--- src/rtl/upsample_layer_sched_pkg.sv ---
// Shared definitions for the upsample layer sequencer: field widths, channel alignment, FSM states.
// No logic. Widths match the upsampling engine's config registers.
// Imported by the sequencer top and its descriptor queue.
package upsample_layer_sched_pkg;

    localparam int UPS_ROW_W         = 11;
    localparam int UPS_CH_W          = 10;
    localparam int UPS_TAG_W         = 4;
    // The engine processes channels in groups of 16, so the low 4 bits must be zero.
    localparam int UPS_CH_ALIGN_BITS = 4;

    typedef enum logic [3:0] {
        ST_IDLE   = 4'd0,
        ST_LOAD   = 4'd1,
        ST_CHECK  = 4'd2,
        ST_NEXT   = 4'd3,
        ST_SETTLE = 4'd4,
        ST_START  = 4'd5,
        ST_RUN    = 4'd6,
        ST_DONE   = 4'd7
    } sched_state_t;

endpackage

--- src/rtl/upsample_layer_sched_cmd_fifo.sv ---
// ups_cmd_fifo: synchronous descriptor queue, DEPTH entries, head visible combinationally on pop_dat.
// Latency: a pushed entry is visible at the head one cycle after the push.
// Backpressure: push_rdy is registered, so a pop on a full queue frees the slot only the next cycle.
module ups_cmd_fifo #(
    parameter int WIDTH = 25,
    parameter int DEPTH = 4
) (
    input  logic             clk,
    input  logic             rst,
    input  logic             push,
    input  logic [WIDTH-1:0] push_dat,
    output logic             push_rdy,
    input  logic             pop,
    output logic [WIDTH-1:0] pop_dat,
    output logic             full,
    output logic             empty
);

    localparam int AW = $clog2(DEPTH);

    logic [AW:0]      wr_ptr, rd_ptr, wr_ptr_nxt, rd_ptr_nxt;
    logic [WIDTH-1:0] mem [DEPTH];
    logic             do_push, do_pop, full_nxt;

    assign do_push    = push && !full;
    assign do_pop     = pop && !empty;
    // Extra pointer MSB separates full from empty; pointers wrap by natural overflow.
    assign wr_ptr_nxt = wr_ptr + {{AW{1'b0}}, do_push};
    assign rd_ptr_nxt = rd_ptr + {{AW{1'b0}}, do_pop};
    assign full       = (wr_ptr[AW] != rd_ptr[AW]) && (wr_ptr[AW-1:0] == rd_ptr[AW-1:0]);
    assign full_nxt   = (wr_ptr_nxt[AW] != rd_ptr_nxt[AW]) &&
                        (wr_ptr_nxt[AW-1:0] == rd_ptr_nxt[AW-1:0]);
    assign empty      = (wr_ptr == rd_ptr);
    assign pop_dat    = mem[rd_ptr[AW-1:0]];

    always_ff @(posedge clk or negedge rst) begin
        if (!rst) begin
            wr_ptr   <= '0;
            rd_ptr   <= '0;
            push_rdy <= 1'b0;
        end else begin
            wr_ptr   <= wr_ptr_nxt;
            rd_ptr   <= rd_ptr_nxt;
            push_rdy <= !full_nxt;
        end
    end

    always_ff @(posedge clk) begin
        if (do_push) begin
            mem[wr_ptr[AW-1:0]] <= push_dat;
        end
    end

endmodule

--- src/rtl/upsample_layer_sched.sv ---
// Layer sequencer for the 2x upsampling engine; UPS_SCHED_PERF_EN adds RUN-cycle and layer counters.
// Latency: Next_Reg 3 cycles after push, Start SETTLE_CYCLES+1 later, done_pulse 2 after completion.
// Backpressure: cmd_ready drops while the descriptor queue is full; pushes then are not taken.
module upsample_layer_sched
    import upsample_layer_sched_pkg::*;
#(
    parameter int CMD_DEPTH             = 4,
    parameter int WIDTH_FEATURE_SIZE    = UPS_ROW_W,
    parameter int WIDTH_CHANNEL_NUM_REG = UPS_CH_W,
    parameter int TAG_W                 = UPS_TAG_W,
    parameter int SETTLE_CYCLES         = 4
) (
    input  logic                             clk,
    input  logic                             rst,
    input  logic                             cmd_valid,
    output logic                             cmd_ready,
    input  logic [WIDTH_FEATURE_SIZE-1:0]    cmd_row,
    input  logic [WIDTH_CHANNEL_NUM_REG-1:0] cmd_channel,
    input  logic [TAG_W-1:0]                 cmd_tag,
    output logic [WIDTH_FEATURE_SIZE-1:0]    Row_Num_Out_REG,
    output logic [WIDTH_CHANNEL_NUM_REG-1:0] Channel_Out_Num_REG,
    output logic                             Next_Reg,
    output logic                             Start,
    input  logic                             Upsample_Complete,
    output logic                             busy,
    output logic                             done_pulse,
    output logic [TAG_W-1:0]                 done_tag,
    output logic                             err_pulse,
    output logic                             stray_complete
`ifdef UPS_SCHED_PERF_EN
    ,
    output logic [31:0]                      perf_run_cycles,
    output logic [15:0]                      perf_layers
`endif
);

    localparam int DESC_W = WIDTH_FEATURE_SIZE + WIDTH_CHANNEL_NUM_REG + TAG_W;
    localparam int SW     = (SETTLE_CYCLES > 1) ? $clog2(SETTLE_CYCLES) : 1;

    sched_state_t                     state;
    logic [SW-1:0]                    settle_cnt;
    logic [WIDTH_FEATURE_SIZE-1:0]    cur_row;
    logic [WIDTH_CHANNEL_NUM_REG-1:0] cur_ch;
    logic [TAG_W-1:0]                 cur_tag;
    logic [DESC_W-1:0]                head_dat;
    logic                             fifo_rdy, fifo_full, fifo_empty;

    ups_cmd_fifo #(
        .WIDTH (DESC_W),
        .DEPTH (CMD_DEPTH)
    ) u_cmd_fifo (
        .clk      (clk),
        .rst      (rst),
        .push     (cmd_valid && cmd_ready),
        .push_dat ({cmd_row, cmd_channel, cmd_tag}),
        .push_rdy (fifo_rdy),
        .pop      (state == ST_LOAD),
        .pop_dat  (head_dat),
        .full     (fifo_full),
        .empty    (fifo_empty)
    );

    assign cmd_ready = fifo_rdy && !fifo_full;
    assign busy      = (state != ST_IDLE) || !fifo_empty;

    always_ff @(posedge clk or negedge rst) begin
        if (!rst) begin
            state               <= ST_IDLE;
            settle_cnt          <= '0;
            cur_row             <= '0;
            cur_ch              <= '0;
            cur_tag             <= '0;
            Row_Num_Out_REG     <= '0;
            Channel_Out_Num_REG <= '0;
            Next_Reg            <= 1'b0;
            Start               <= 1'b0;
            done_pulse          <= 1'b0;
            done_tag            <= '0;
            err_pulse           <= 1'b0;
            stray_complete      <= 1'b0;
        end else begin
            Next_Reg   <= 1'b0;
            Start      <= 1'b0;
            done_pulse <= 1'b0;
            err_pulse  <= 1'b0;
            if (Upsample_Complete && state != ST_RUN) begin
                stray_complete <= 1'b1;
            end
            case (state)
                ST_IDLE: begin
                    if (!fifo_empty) state <= ST_LOAD;
                end
                ST_LOAD: begin
                    {cur_row, cur_ch, cur_tag} <= head_dat;
                    state                      <= ST_CHECK;
                end
                ST_CHECK: begin
                    // A rejected layer leaves the engine config untouched.
                    if (cur_row == '0 || cur_ch == '0 ||
                        cur_ch[UPS_CH_ALIGN_BITS-1:0] != '0) begin
                        err_pulse <= 1'b1;
                        done_tag  <= cur_tag;
                        state     <= ST_IDLE;
                    end else begin
                        Row_Num_Out_REG     <= cur_row;
                        Channel_Out_Num_REG <= cur_ch;
                        Next_Reg            <= 1'b1;
                        state               <= ST_NEXT;
                    end
                end
                ST_NEXT: begin
                    settle_cnt <= '0;
                    state      <= ST_SETTLE;
                end
                ST_SETTLE: begin
                    if (settle_cnt == SW'(SETTLE_CYCLES - 1)) begin
                        Start <= 1'b1;
                        state <= ST_START;
                    end else begin
                        settle_cnt <= settle_cnt + SW'(1);
                    end
                end
                ST_START: begin
                    state <= ST_RUN;
                end
                ST_RUN: begin
                    if (Upsample_Complete) state <= ST_DONE;
                end
                ST_DONE: begin
                    done_pulse <= 1'b1;
                    done_tag   <= cur_tag;
                    state      <= ST_IDLE;
                end
                default: state <= ST_IDLE;
            endcase
        end
    end

`ifdef UPS_SCHED_PERF_EN
    always_ff @(posedge clk or negedge rst) begin
        if (!rst) begin
            perf_run_cycles <= '0;
            perf_layers     <= '0;
        end else begin
            if (state == ST_RUN && perf_run_cycles != '1) begin
                perf_run_cycles <= perf_run_cycles + 32'd1;
            end
            if (state == ST_DONE) begin
                perf_layers <= perf_layers + 16'd1;
            end
        end
    end
`endif

endmodule

--- config.mk ---
export PLATFORM = ihp-sg13g2
export DESIGN_NAME = upsample_layer_sched
export DESIGN_NICKNAME = d
export VERILOG_FILES = /design/src/rtl/upsample_layer_sched_pkg.sv /design/src/rtl/upsample_layer_sched_cmd_fifo.sv /design/src/rtl/upsample_layer_sched.sv
export SDC_FILE = /design/constraint.sdc
export NUM_CORES = 1
export LEC_CHECK = 0
export BUFFER_PORTS_ARGS = -buffer_cell sg13g2_buf_4
export CORE_MARGIN = 35
export CORE_UTILIZATION = 29
export CTS_BUF_LIST = sg13g2_buf_16
export CTS_CLUSTER_DIAMETER = 120
export DETAILED_ROUTE_END_ITERATION = 10
export SLEW_MARGIN = 30
export SYNTH_ARGS = -nofsm -noshare
export SYNTH_HDL_FRONTEND = slang
export SYNTH_SLANG_ARGS = --single-unit
--- constraint.sdc ---
create_clock -name clk -period 3.3 [get_ports clk]
set_input_delay 0.165 -clock clk [delete_from_list [all_inputs] [get_ports clk]]
set_output_delay 0.165 -clock clk [all_outputs]
set_load 0.1 [all_outputs]
==> flow_metrics.py, run 1 <==
metrics = {
    "routing": {
        "dr_wl_metal3_um": 10100,
        "vias": 3812,
        "drc": 0,
        "drt-pass1-iter-count": 4,
        "drt-metal2-wl_um": 11600,
        "wire_per_inst_um": 32.6,
        "final_antenna_net_count": 0,
        "wl_metal4_um": 40,
        "viasPerCell": 5.72,
        "drt_first_iter_violations": 185,
        "drt-total-wl_um": 21700,
    },
    "logic_synthesis": {
        "synth_area_leaders": "dfrbpq_1 (62%), mux2_1 (20%), mux4_1 (7.3%)",
        "yosys-top-cells-count": "dfrbpq_1 (167), mux2_1 (147), mux4_1 (25)",
        "yosys.area.top_type": "dfrbpq_1",
        "synthFlopType": "dfrbpq_1",
        "synth_warnings": 1,
        "netlist_area_um2": 13100,
        "yosysTopAreaCellShare": 0.624,
        "ys_seq_area_frac": 0.624,
        "yosys.cell_types.count": 29,
        "ys_seq_elements": 167,
        "yosys.cell_count.top_type": "dfrbpq_1",
        "synth.avg_cell_area_um2": 29.5,
        "syn_inst": 445,
    },
    "placement": {
        "gp_congestion": 0.482,
        "numPortBuffers": 60,
        "hpwl_um": 16300,
    },
    "clock_tree": {
        "numCtsBuffers": 49,
        "clk_pin_slew_worst_paths_ns": 0.02,
        "cts_resized": 0,
        "ctsHtreeMaxLevel": 5,
        "cts_tree": "built",
        "cts_hold_buf": 0,
        "cts_setup_buffers": 0,
        "cts_root_buf": "buf_16",
        "clk-insertion-delay-late_ns": 0.29,
        "clock-sinks": 167,
        "ctsLongestPathBuffers": 3,
    },
    "floorplanning": {
        "fp.dieArea_um2": 79900,
        "rows": 55,
        "die_h_um": 283,
        "core_area_um2": 44200,
        "n_tap_cell": 0,
        "floorplan.die.width_um": 283,
        "start_util": 0.297,
        "ios": 61,
    },
    "critical_path": {
        "required_ns": 3.46,
        "arrival_ns": 2.08,
        "cp_max_fo": 8,
        "endpoint_kind": "register",
        "crit_chain": "xnor2_1, nand3_1, nand3_1, nor3_2, buf_1, buf_1, mux2_1",
        "worst-setup-path-type": "reg -> reg",
        "cp-start-kind": "register",
        "crit_path_top_delay_cell": "dfrbpq_1",
        "slowest_delay_ns": 0.32,
        "regToRegSetupSlack_ns": 1.39,
        "reg2reg_depth": 7,
    },
    "timing": {
        "maxSlewViolCount": 0,
        "tns_ns": 0,
        "min_period_over_period": 0.579,
        "finalSetupViolCount": 0,
        "fin_worst_skew_ns": 0.0109,
        "worst_pin_slew_ns": 0.558,
        "layout_min_cycle_time_ns": 1.91,
        "drv_fanout": 1,
        "fmax_ghz": 0.523,
        "hold_viol_final": 0,
        "rsz0062_at_grt": "no",
        "relSlewSlack": 0.778,
    },
    "run": {
        "cap_violations": 0,
    },
    "power": {
        "switchingPower_mw": 2.32,
        "ir_drop_v": 0.00631,
        "power_frac_comb": 0.248,
        "seq_power_share": 0.454,
        "leakage_nw": 1870,
        "p_sw_frac": 0.235,
        "p_per_area_nw_per_um2": 592,
        "p_int_mw": 7.55,
        "p_clk_frac": 0.297,
    },
    "outcome": {
        "violations": "max-fanout violations",
        "status": "finished with violations",
    },
    "worst_hold_path": {
        "worstHoldPathCells": 2,
        "hold_path_class": "in -> reg",
    },
    "layout": {
        "utilization": 0.378,
        "area_growth_pct": 27.2,
        "drive_above_1_share": 0.167,
        "final_nets": 690,
        "num-fill-cells": 2599,
        "diodes": 0,
    },
    "grt": {
        "grt_first_pass_wirelength_um": 32900,
        "grt_usage": 0.0365,
        "grt_pass1_vias": 4398,
        "grt_max_degree": 17,
        "grt.overflow.total": 0,
        "antenna_found_initial": 0,
    },
}
[sequential cells by signal, summed over array words and instances, names as in the netlist, 2 cells and up]
name / count
cur_ch: 10
Channel_Out_Num_REG: 10
u_cmd_fifo.mem: 100
u_cmd_fifo.rd_ptr: 3
cur_tag: 4
Row_Num_Out_REG: 11
u_cmd_fifo.wr_ptr: 3
state: 3
settle_cnt: 2
cur_row: 11
done_tag: 4
[placed cells by master (no fill, tap or decap), drive strengths merged, types with 2 or more instances in the layout]
cell type / instances
o21ai: 4
mux2: 147
and4: 2
xor2: 4
inv: 11
nor2b: 3
buf: 144
xnor2: 8
mux4: 25
nand2: 7
and2: 8
nand3: 6
nand3b: 2
a21oi: 4
nor2: 6
nor4: 4
tiehi: 100
dfrbpq: 167
nor3: 4
nand2b: 2
nand4: 5
[cell families (layout without fill, tap and decap cells)]
| logic type | after synthesis | count (layout) | share of synthesized area |
|---|---|---|---|
| mux | 172 | 172 | 0.276 |
| compound gates | 10 | 10 | 0.00733 |
| buf+inv | 33 | 155 | 0.0423 |
| xor+xnor | 12 | 12 | 0.0133 |
| other cells | 1 | 100 | 0.000553 |
| flops | 167 | 167 | 0.624 |
| simple gates | 50 | 50 | 0.0369 |
[per-layer routing]
layer	vias up	part of all wire	global-route usage
Metal5	-	0.000092	0
Metal4	2	0.0018	0
Metal3	21	0.47	0.0620
Metal2	1667	0.53	0.0861
Metal1	2122	-	-
[power groups by stage]
stage | combinational, mW | sequential [mW] | clock (mW)
2_1_floorplan | 1.72 | 4.78 | 0
3_3_place_gp | 2.46 | 4.51 | 0
3_5_place_dp | 2.47 | 4.52 | 0
4_1_cts | 2.49 | 4.51 | 2.97
5_1_grt | 2.63 | 4.58 | 3.05
6_report | 2.45 | 4.49 | 2.94
[through the flow]
stage	area (um2)	setup slack [ns]	std cells	total power [mW]	hold slack, ns
finish	16700	1.39	666	9.87	0.0664
global route	16700	1.20	666	10.3	0.0347
CTS	16700	1.36	666	9.96	0.0493
detailed placement	14400	1.37	610	6.99	0.270
global placement	14400	1.46	610	6.97	0.266
floorplan	13800	2.09	544	6.50	0.262
[worst max-delay path: cells and delay by family (launching register included)]
kind                   cells  cell delay, ns
flip-flops                 1            0.32
buffers and inverters      2            0.52
multiplexers               1            0.20
AND/OR/NAND/NOR            3            0.58
XOR/XNOR                   1            0.17
[final timing paths]
| check | startpoint | endpoint |
|---|---|---|
| worst max-delay path | u_cmd_fifo.rd_ptr[0] | u_cmd_fifo.mem[0][3] |
| worst min-delay path | Upsample_Complete | stray_complete |
| worst max register to register | u_cmd_fifo.rd_ptr[0] | u_cmd_fifo.mem[0][3] |
| worst min register to register | Channel_Out_Num_REG[1] | Channel_Out_Num_REG[1] |
| max in group asynchronous | rst | cur_tag[1] |
| min in group asynchronous | rst | Channel_Out_Num_REG[6] |
[area by class of cell]
| type | instances | area [um2] | area share |
|---|---|---|---|
| Clock buffer | 49 | 2220 | 0.133 |
| Clock inverter | 7 | 38.1 | 0.00228 |
| Timing Repair Buffer | 95 | 1120 | 0.0674 |
| Sequential cell | 167 | 8180 | 0.490 |
| Multi-Input combinational cell | 244 | 4370 | 0.262 |
| Inverter | 4 | 21.8 | 0.00130 |
| Tie cell | 100 | 726 | 0.0435 |
No activity file was read; power rests on OpenSTA's default activity.
==> inputs of run 2 (changes only) <==
Clock period 3.3 ns to 1.8 ns, I/O delays scaled along.
==> run 2 against run 1 <==
The flow still finishes with violations (max-fanout violations). Worst hold slack worse by 0.050 ns. Combinational power increased by 86%. Cell area grew 2.4%. Largest cell class unchanged.
==> flow_metrics.py, run 2 (synthesized netlist as in run 1, its figures left out) <==
metrics = {
    "routing": {
        "drt-pass1-iter-count": 4,
        "viasPerCell": 5.58,
        "wire_per_inst_um": 31.2,
        "drt_first_iter_violations": 135,
        "drc": 0,
        "final_antenna_net_count": 0,
        "vias": 3872,
        "drt-total-wl_um": 21700,
    },
    "clock_tree": {
        "clock-sinks": 167,
        "clk-insertion-delay-late_ns": 0.29,
        "numCtsBuffers": 49,
        "cts_hold_buf": 15,
        "cts_tree": "built",
        "ctsHtreeMaxLevel": 5,
        "cts_resized": 0,
        "clk_pin_slew_worst_paths_ns": 0.02,
        "ctsLongestPathBuffers": 3,
        "cts_setup_buffers": 0,
        "cts_root_buf": "buf_16",
    },
    "placement": {
        "dp_cells": 617,
        "dpl_worst_slack_ns": 0.210,
        "place_area_um2": 14500,
        "numPortBuffers": 60,
        "hpwl_um": 16300,
        "gp_congestion": 0.481,
    },
    "floorplanning": {
        "start_util": 0.297,
        "core_area_um2": 44200,
        "ios": 61,
        "die_h_um": 283,
        "rows": 55,
        "fp.dieArea_um2": 79900,
        "floorplan.die.width_um": 283,
        "n_tap_cell": 0,
    },
    "worst_hold_path": {
        "hold_path_class": "in -> reg",
    },
    "power": {
        "switchingPower_mw": 4.26,
        "p_clk_frac": 0.297,
        "p_sw_frac": 0.235,
        "p_int_mw": 13.9,
        "p_per_area_nw_per_um2": 1060,
        "leakage_nw": 1850,
        "power_frac_comb": 0.251,
        "ir_drop_v": 0.00629,
        "seq_power_share": 0.452,
        "fin_total_pwr_mw": 18.1,
    },
    "layout": {
        "finalInstanceArea_um2": 17100,
        "drive_above_1_share": 0.166,
        "num-fill-cells": 2589,
        "layout.cells.most_common": "dfrbpq_1",
        "final_cell_mix": "dfrbpq_1 (167), mux2_1 (147), tiehi (100)",
        "largest_reg_flops": 100,
        "diodes": 0,
        "utilization": 0.387,
        "final_nets": 718,
        "area_growth_pct": 30.3,
        "final_cells": 694,
    },
    "critical_path": {
        "worst-setup-path-type": "reg -> reg",
        "required_ns": 1.96,
        "cp_max_fo": 8,
        "cp-start-kind": "register",
        "arrival_ns": 1.75,
        "endpoint_kind": "register",
    },
    "grt": {
        "grt_first_pass_wirelength_um": 33000,
        "grt_max_degree": 17,
        "grt_pass1_vias": 4470,
        "grt_usage": 0.0365,
        "antenna_found_initial": 0,
        "grt.overflow.total": 0,
    },
    "timing": {
        "drv_fanout": 1,
        "relSlewSlack": 0.833,
        "worst_pin_slew_ns": 0.419,
        "holdWs_ns": 0.0160,
        "maxSlewViolCount": 0,
        "tns_ns": 0,
        "rsz0062_at_grt": "no",
        "fin_worst_skew_ns": 0.0104,
        "layout_min_cycle_time_ns": 1.59,
        "hold_viol_final": 0,
        "setup_ws_ns": 0.212,
        "finalSetupViolCount": 0,
        "min_period_over_period": 0.882,
        "fmax_ghz": 0.630,
    },
    "outcome": {
        "violations": "max-fanout violations",
        "status": "finished with violations",
    },
    "run": {
        "cap_violations": 0,
    },
}
[run 2: cell type report]
cell class,count,area [um2],share of cell area
flip-flops and latches,167,8180,0.479
multi-input cells,244,4370,0.256
clock buffers,49,2220,0.130
repair buffers,123,1530,0.0893
tie cells,100,726,0.0425
clock inverters,7,38.1,0.00223
inverters,4,21.8,0.00127
[run 2: path summary, 6_finish.rpt]
| path | startpoint | endpoint | slack [ns] | cells after the start |
|---|---|---|---|---|
| max | u_cmd_fifo.rd_ptr[0] | u_cmd_fifo.mem[2][3] | 0.21 | 6 |
| min | cmd_row[0] | u_cmd_fifo.mem[0][14] | 0.02 | 2 |
| max reg2reg | u_cmd_fifo.rd_ptr[0] | u_cmd_fifo.mem[2][3] | 0.21 | 6 |
| min reg2reg | Channel_Out_Num_REG[0] | Channel_Out_Num_REG[0] | 0.27 | 1 |
| max in group asynchronous | rst | done_tag[3] | 1.17 | 3 |
| min in group asynchronous | rst | cur_ch[7] | 0.03 | 1 |
[run 2: worst max-delay path, cell delays in order (launching register included)]
cell and delay (ns):
dfrbpq_1 0.26, xnor2_1 0.14, nand3_1 0.11, nand3_1 0.21, nor3_2 0.20, buf_1 0.32, mux2_1 0.23
[run 2: layer usage]
metal   part of all wire  vias up  routed length, um  GRT usage
Metal1                 -     2185                  -          -
Metal2              0.54     1673              11800     0.0876
Metal3              0.45       12               9820     0.0608
Metal4            0.0027        2                 59          0
Metal5           0.00014        -                  3          0
[run 2: power by group through the flow]
stage / Sequential (mW) / Clock [mW] / Combinational (mW)
after floorplan: 8.77 / 0 / 3.16
after global placement: 8.25 / 0 / 4.55
after detailed placement: 8.26 / 0 / 4.58
after CTS: 8.24 / 5.44 / 4.62
after global routing: 8.36 / 5.61 / 4.90
final: 8.20 / 5.38 / 4.56
==> inputs of run 3 (changes only) <==
Settings changed: PLACE_DENSITY_LB_ADDON from default to 0.12.
==> run 3 against run 2 <==
The run still ends with max-fanout violations unresolved. Setup slack better by 0.076 ns. Critical path depth increased by 1. Sequential share of layout area shrank 0.44 points. Global-route usage rose by 0.35 points. Register-to-register slack better by 0.08 ns. Clock-buffer cell count stayed put. Combinational power up 3%. Cell count grew 1.7%. Critical endpoint is now u_cmd_fifo.mem[0][6]. Largest power group unchanged. Highest routed layer is now Metal4.
==> flow_metrics.py, run 3 (synthesized netlist as in run 1, its figures left out) <==
metrics = {
    "timing": {
        "layout_min_cycle_time_ns": 1.51,
        "worst_pin_slew_ns": 0.469,
        "drv_fanout": 1,
        "min_period_over_period": 0.840,
        "hold_viol_final": 0,
        "relSlewSlack": 0.813,
        "tns_ns": 0,
        "rsz0062_at_grt": "no",
        "fmax_ghz": 0.661,
        "finalSetupViolCount": 0,
        "holdWs_ns": 0.0285,
        "fin_worst_skew_ns": 0.00308,
        "maxSlewViolCount": 0,
    },
    "routing": {
        "drt-total-wl_um": 23400,
        "viasPerCell": 5.78,
        "final_antenna_net_count": 0,
        "drc": 0,
        "drt-metal2-wl_um": 11500,
        "wl_metal4_um": 8,
        "vias": 4081,
        "drt_first_iter_violations": 62,
        "wire_per_inst_um": 33.2,
        "drt-pass1-iter-count": 4,
        "dr_wl_metal3_um": 11900,
    },
    "critical_path": {
        "required_ns": 1.96,
        "cp-start-kind": "register",
        "crit_chain": "xnor2_1, nand3_1, nand3_1, nor3_2, buf_2, buf_8, mux2_1",
        "reg2reg_depth": 7,
        "cp_max_fo": 8,
        "endpoint_kind": "register",
        "cp.depth": 7,
        "path_buf_inv": 2,
        "crit_top_cell": "nand3_1",
        "reg2reg_to": "u_cmd_fifo.mem[0][6]",
        "crit_path_top_delay_cell": "dfrbpq_1",
        "arrival_ns": 1.68,
        "regToRegSetupSlack_ns": 0.29,
        "r2r_start": "u_cmd_fifo.wr_ptr[0]",
        "critPathTopFamily": "simple AND/OR/NAND/NOR gates",
        "worst-setup-path-type": "reg -> reg",
        "slowest_delay_ns": 0.26,
    },
    "run": {
        "cap_violations": 0,
    },
    "layout": {
        "largest_reg_flops": 100,
        "area_growth_pct": 31.5,
        "utilization": 0.390,
        "diodes": 0,
        "num-fill-cells": 2593,
        "seqCellArea_um2": 8180,
        "final_nets": 730,
        "final_cell_mix": "dfrbpq_1 (167), mux2_1 (147), tiehi (100)",
        "drive_above_1_share": 0.171,
        "layout.cells.most_common": "dfrbpq_1",
        "multi_input_area_um2": 4370,
    },
    "floorplanning": {
        "n_tap_cell": 0,
        "rows": 55,
        "die_h_um": 283,
        "fp.dieArea_um2": 79900,
        "ios": 61,
        "core_area_um2": 44200,
        "start_util": 0.297,
        "floorplan.die.width_um": 283,
    },
    "worst_hold_path": {
        "hold_path_end": "u_cmd_fifo.mem[3][24]",
        "min_from": "cmd_row[10]",
        "worstHoldPathCells": 2,
        "hold_path_class": "in -> reg",
    },
    "clock_tree": {
        "cts_root_buf": "buf_16",
        "numCtsBuffers": 49,
        "cts_setup_buffers": 0,
        "clock-sinks": 167,
        "cts_hold_buf": 26,
        "cts_resized": 0,
        "cts_tree": "built",
        "clk-insertion-delay-late_ns": 0.29,
        "clk_pin_slew_worst_paths_ns": 0.02,
        "ctsLongestPathBuffers": 3,
        "ctsHtreeMaxLevel": 5,
    },
    "placement": {
        "gp_congestion": 0.493,
        "hpwl_um": 17600,
        "numPortBuffers": 60,
    },
    "power": {
        "seq_power_share": 0.449,
        "p_int_mw": 13.9,
        "p_per_area_nw_per_um2": 1060,
        "power_frac_comb": 0.257,
        "ir_drop_v": 0.00901,
        "fin_total_pwr_mw": 18.3,
        "leakage_nw": 1840,
        "p_sw_frac": 0.237,
        "switchingPower_mw": 4.33,
        "p_clk_frac": 0.294,
    },
    "grt": {
        "grt_usage": 0.0400,
        "grt_first_pass_wirelength_um": 36200,
        "grt_pass1_vias": 4864,
        "grt_max_degree": 17,
        "antenna_found_initial": 0,
        "grt.overflow.total": 0,
    },
    "outcome": {
        "status": "finished with violations",
        "violations": "max-fanout violations",
    },
}
-- run 3: how the worst max path moves through the flow --
stage	from	endpoint	slack (ns)
after floorplan	u_cmd_fifo.rd_ptr[1]	u_cmd_fifo.mem[0][0]	0.59
after global placement	state[0]	cur_row[3]	0.29
after detailed placement	u_cmd_fifo.rd_ptr[1]	cur_ch[4]	0.28
after CTS	state[0]	cur_row[3]	0.26
after global routing	state[0]	cur_row[3]	0.14
final	u_cmd_fifo.wr_ptr[0]	u_cmd_fifo.mem[0][6]	0.29
-- run 3: area by class of cell --
| type | instances | share of cell area |
|---|---|---|
| clock buffers | 49 | 0.129 |
| multi-input cells | 244 | 0.254 |
| clock inverters | 7 | 0.00221 |
| tie cells | 100 | 0.0421 |
| inverters | 4 | 0.00126 |
| repair buffers | 135 | 0.0976 |
| flip-flops and latches | 167 | 0.474 |
-- run 3: power groups by stage --
stage | Combinational, mW | Clock [mW] | Sequential [mW]
final | 4.68 | 5.37 | 8.20
after global routing | 5.06 | 5.59 | 8.37
after CTS | 4.79 | 5.43 | 8.24
after detailed placement | 4.74 | 0 | 8.26
after global placement | 4.73 | 0 | 8.23
after floorplan | 3.16 | 0 | 8.77
-- run 3: metal layers --
| layer | part of all wire | GRT usage |
|---|---|---|
| Metal3 | 0.51 | 0.0742 |
| Metal5 | 0 | 0 |
| Metal2 | 0.49 | 0.0864 |
| Metal4 | 0.00034 | 0 |
-- run 3: per-stage QoR --
stage          cell area [um2]  setup WS [ns]  cells
6_report                 17200          0.288    706
2_1_floorplan            13800          0.585    544
3_3_place_gp             14600          0.287    624
3_5_place_dp             14600          0.285    624
4_1_cts                  17200          0.257    706
5_1_grt                  17200          0.139    706
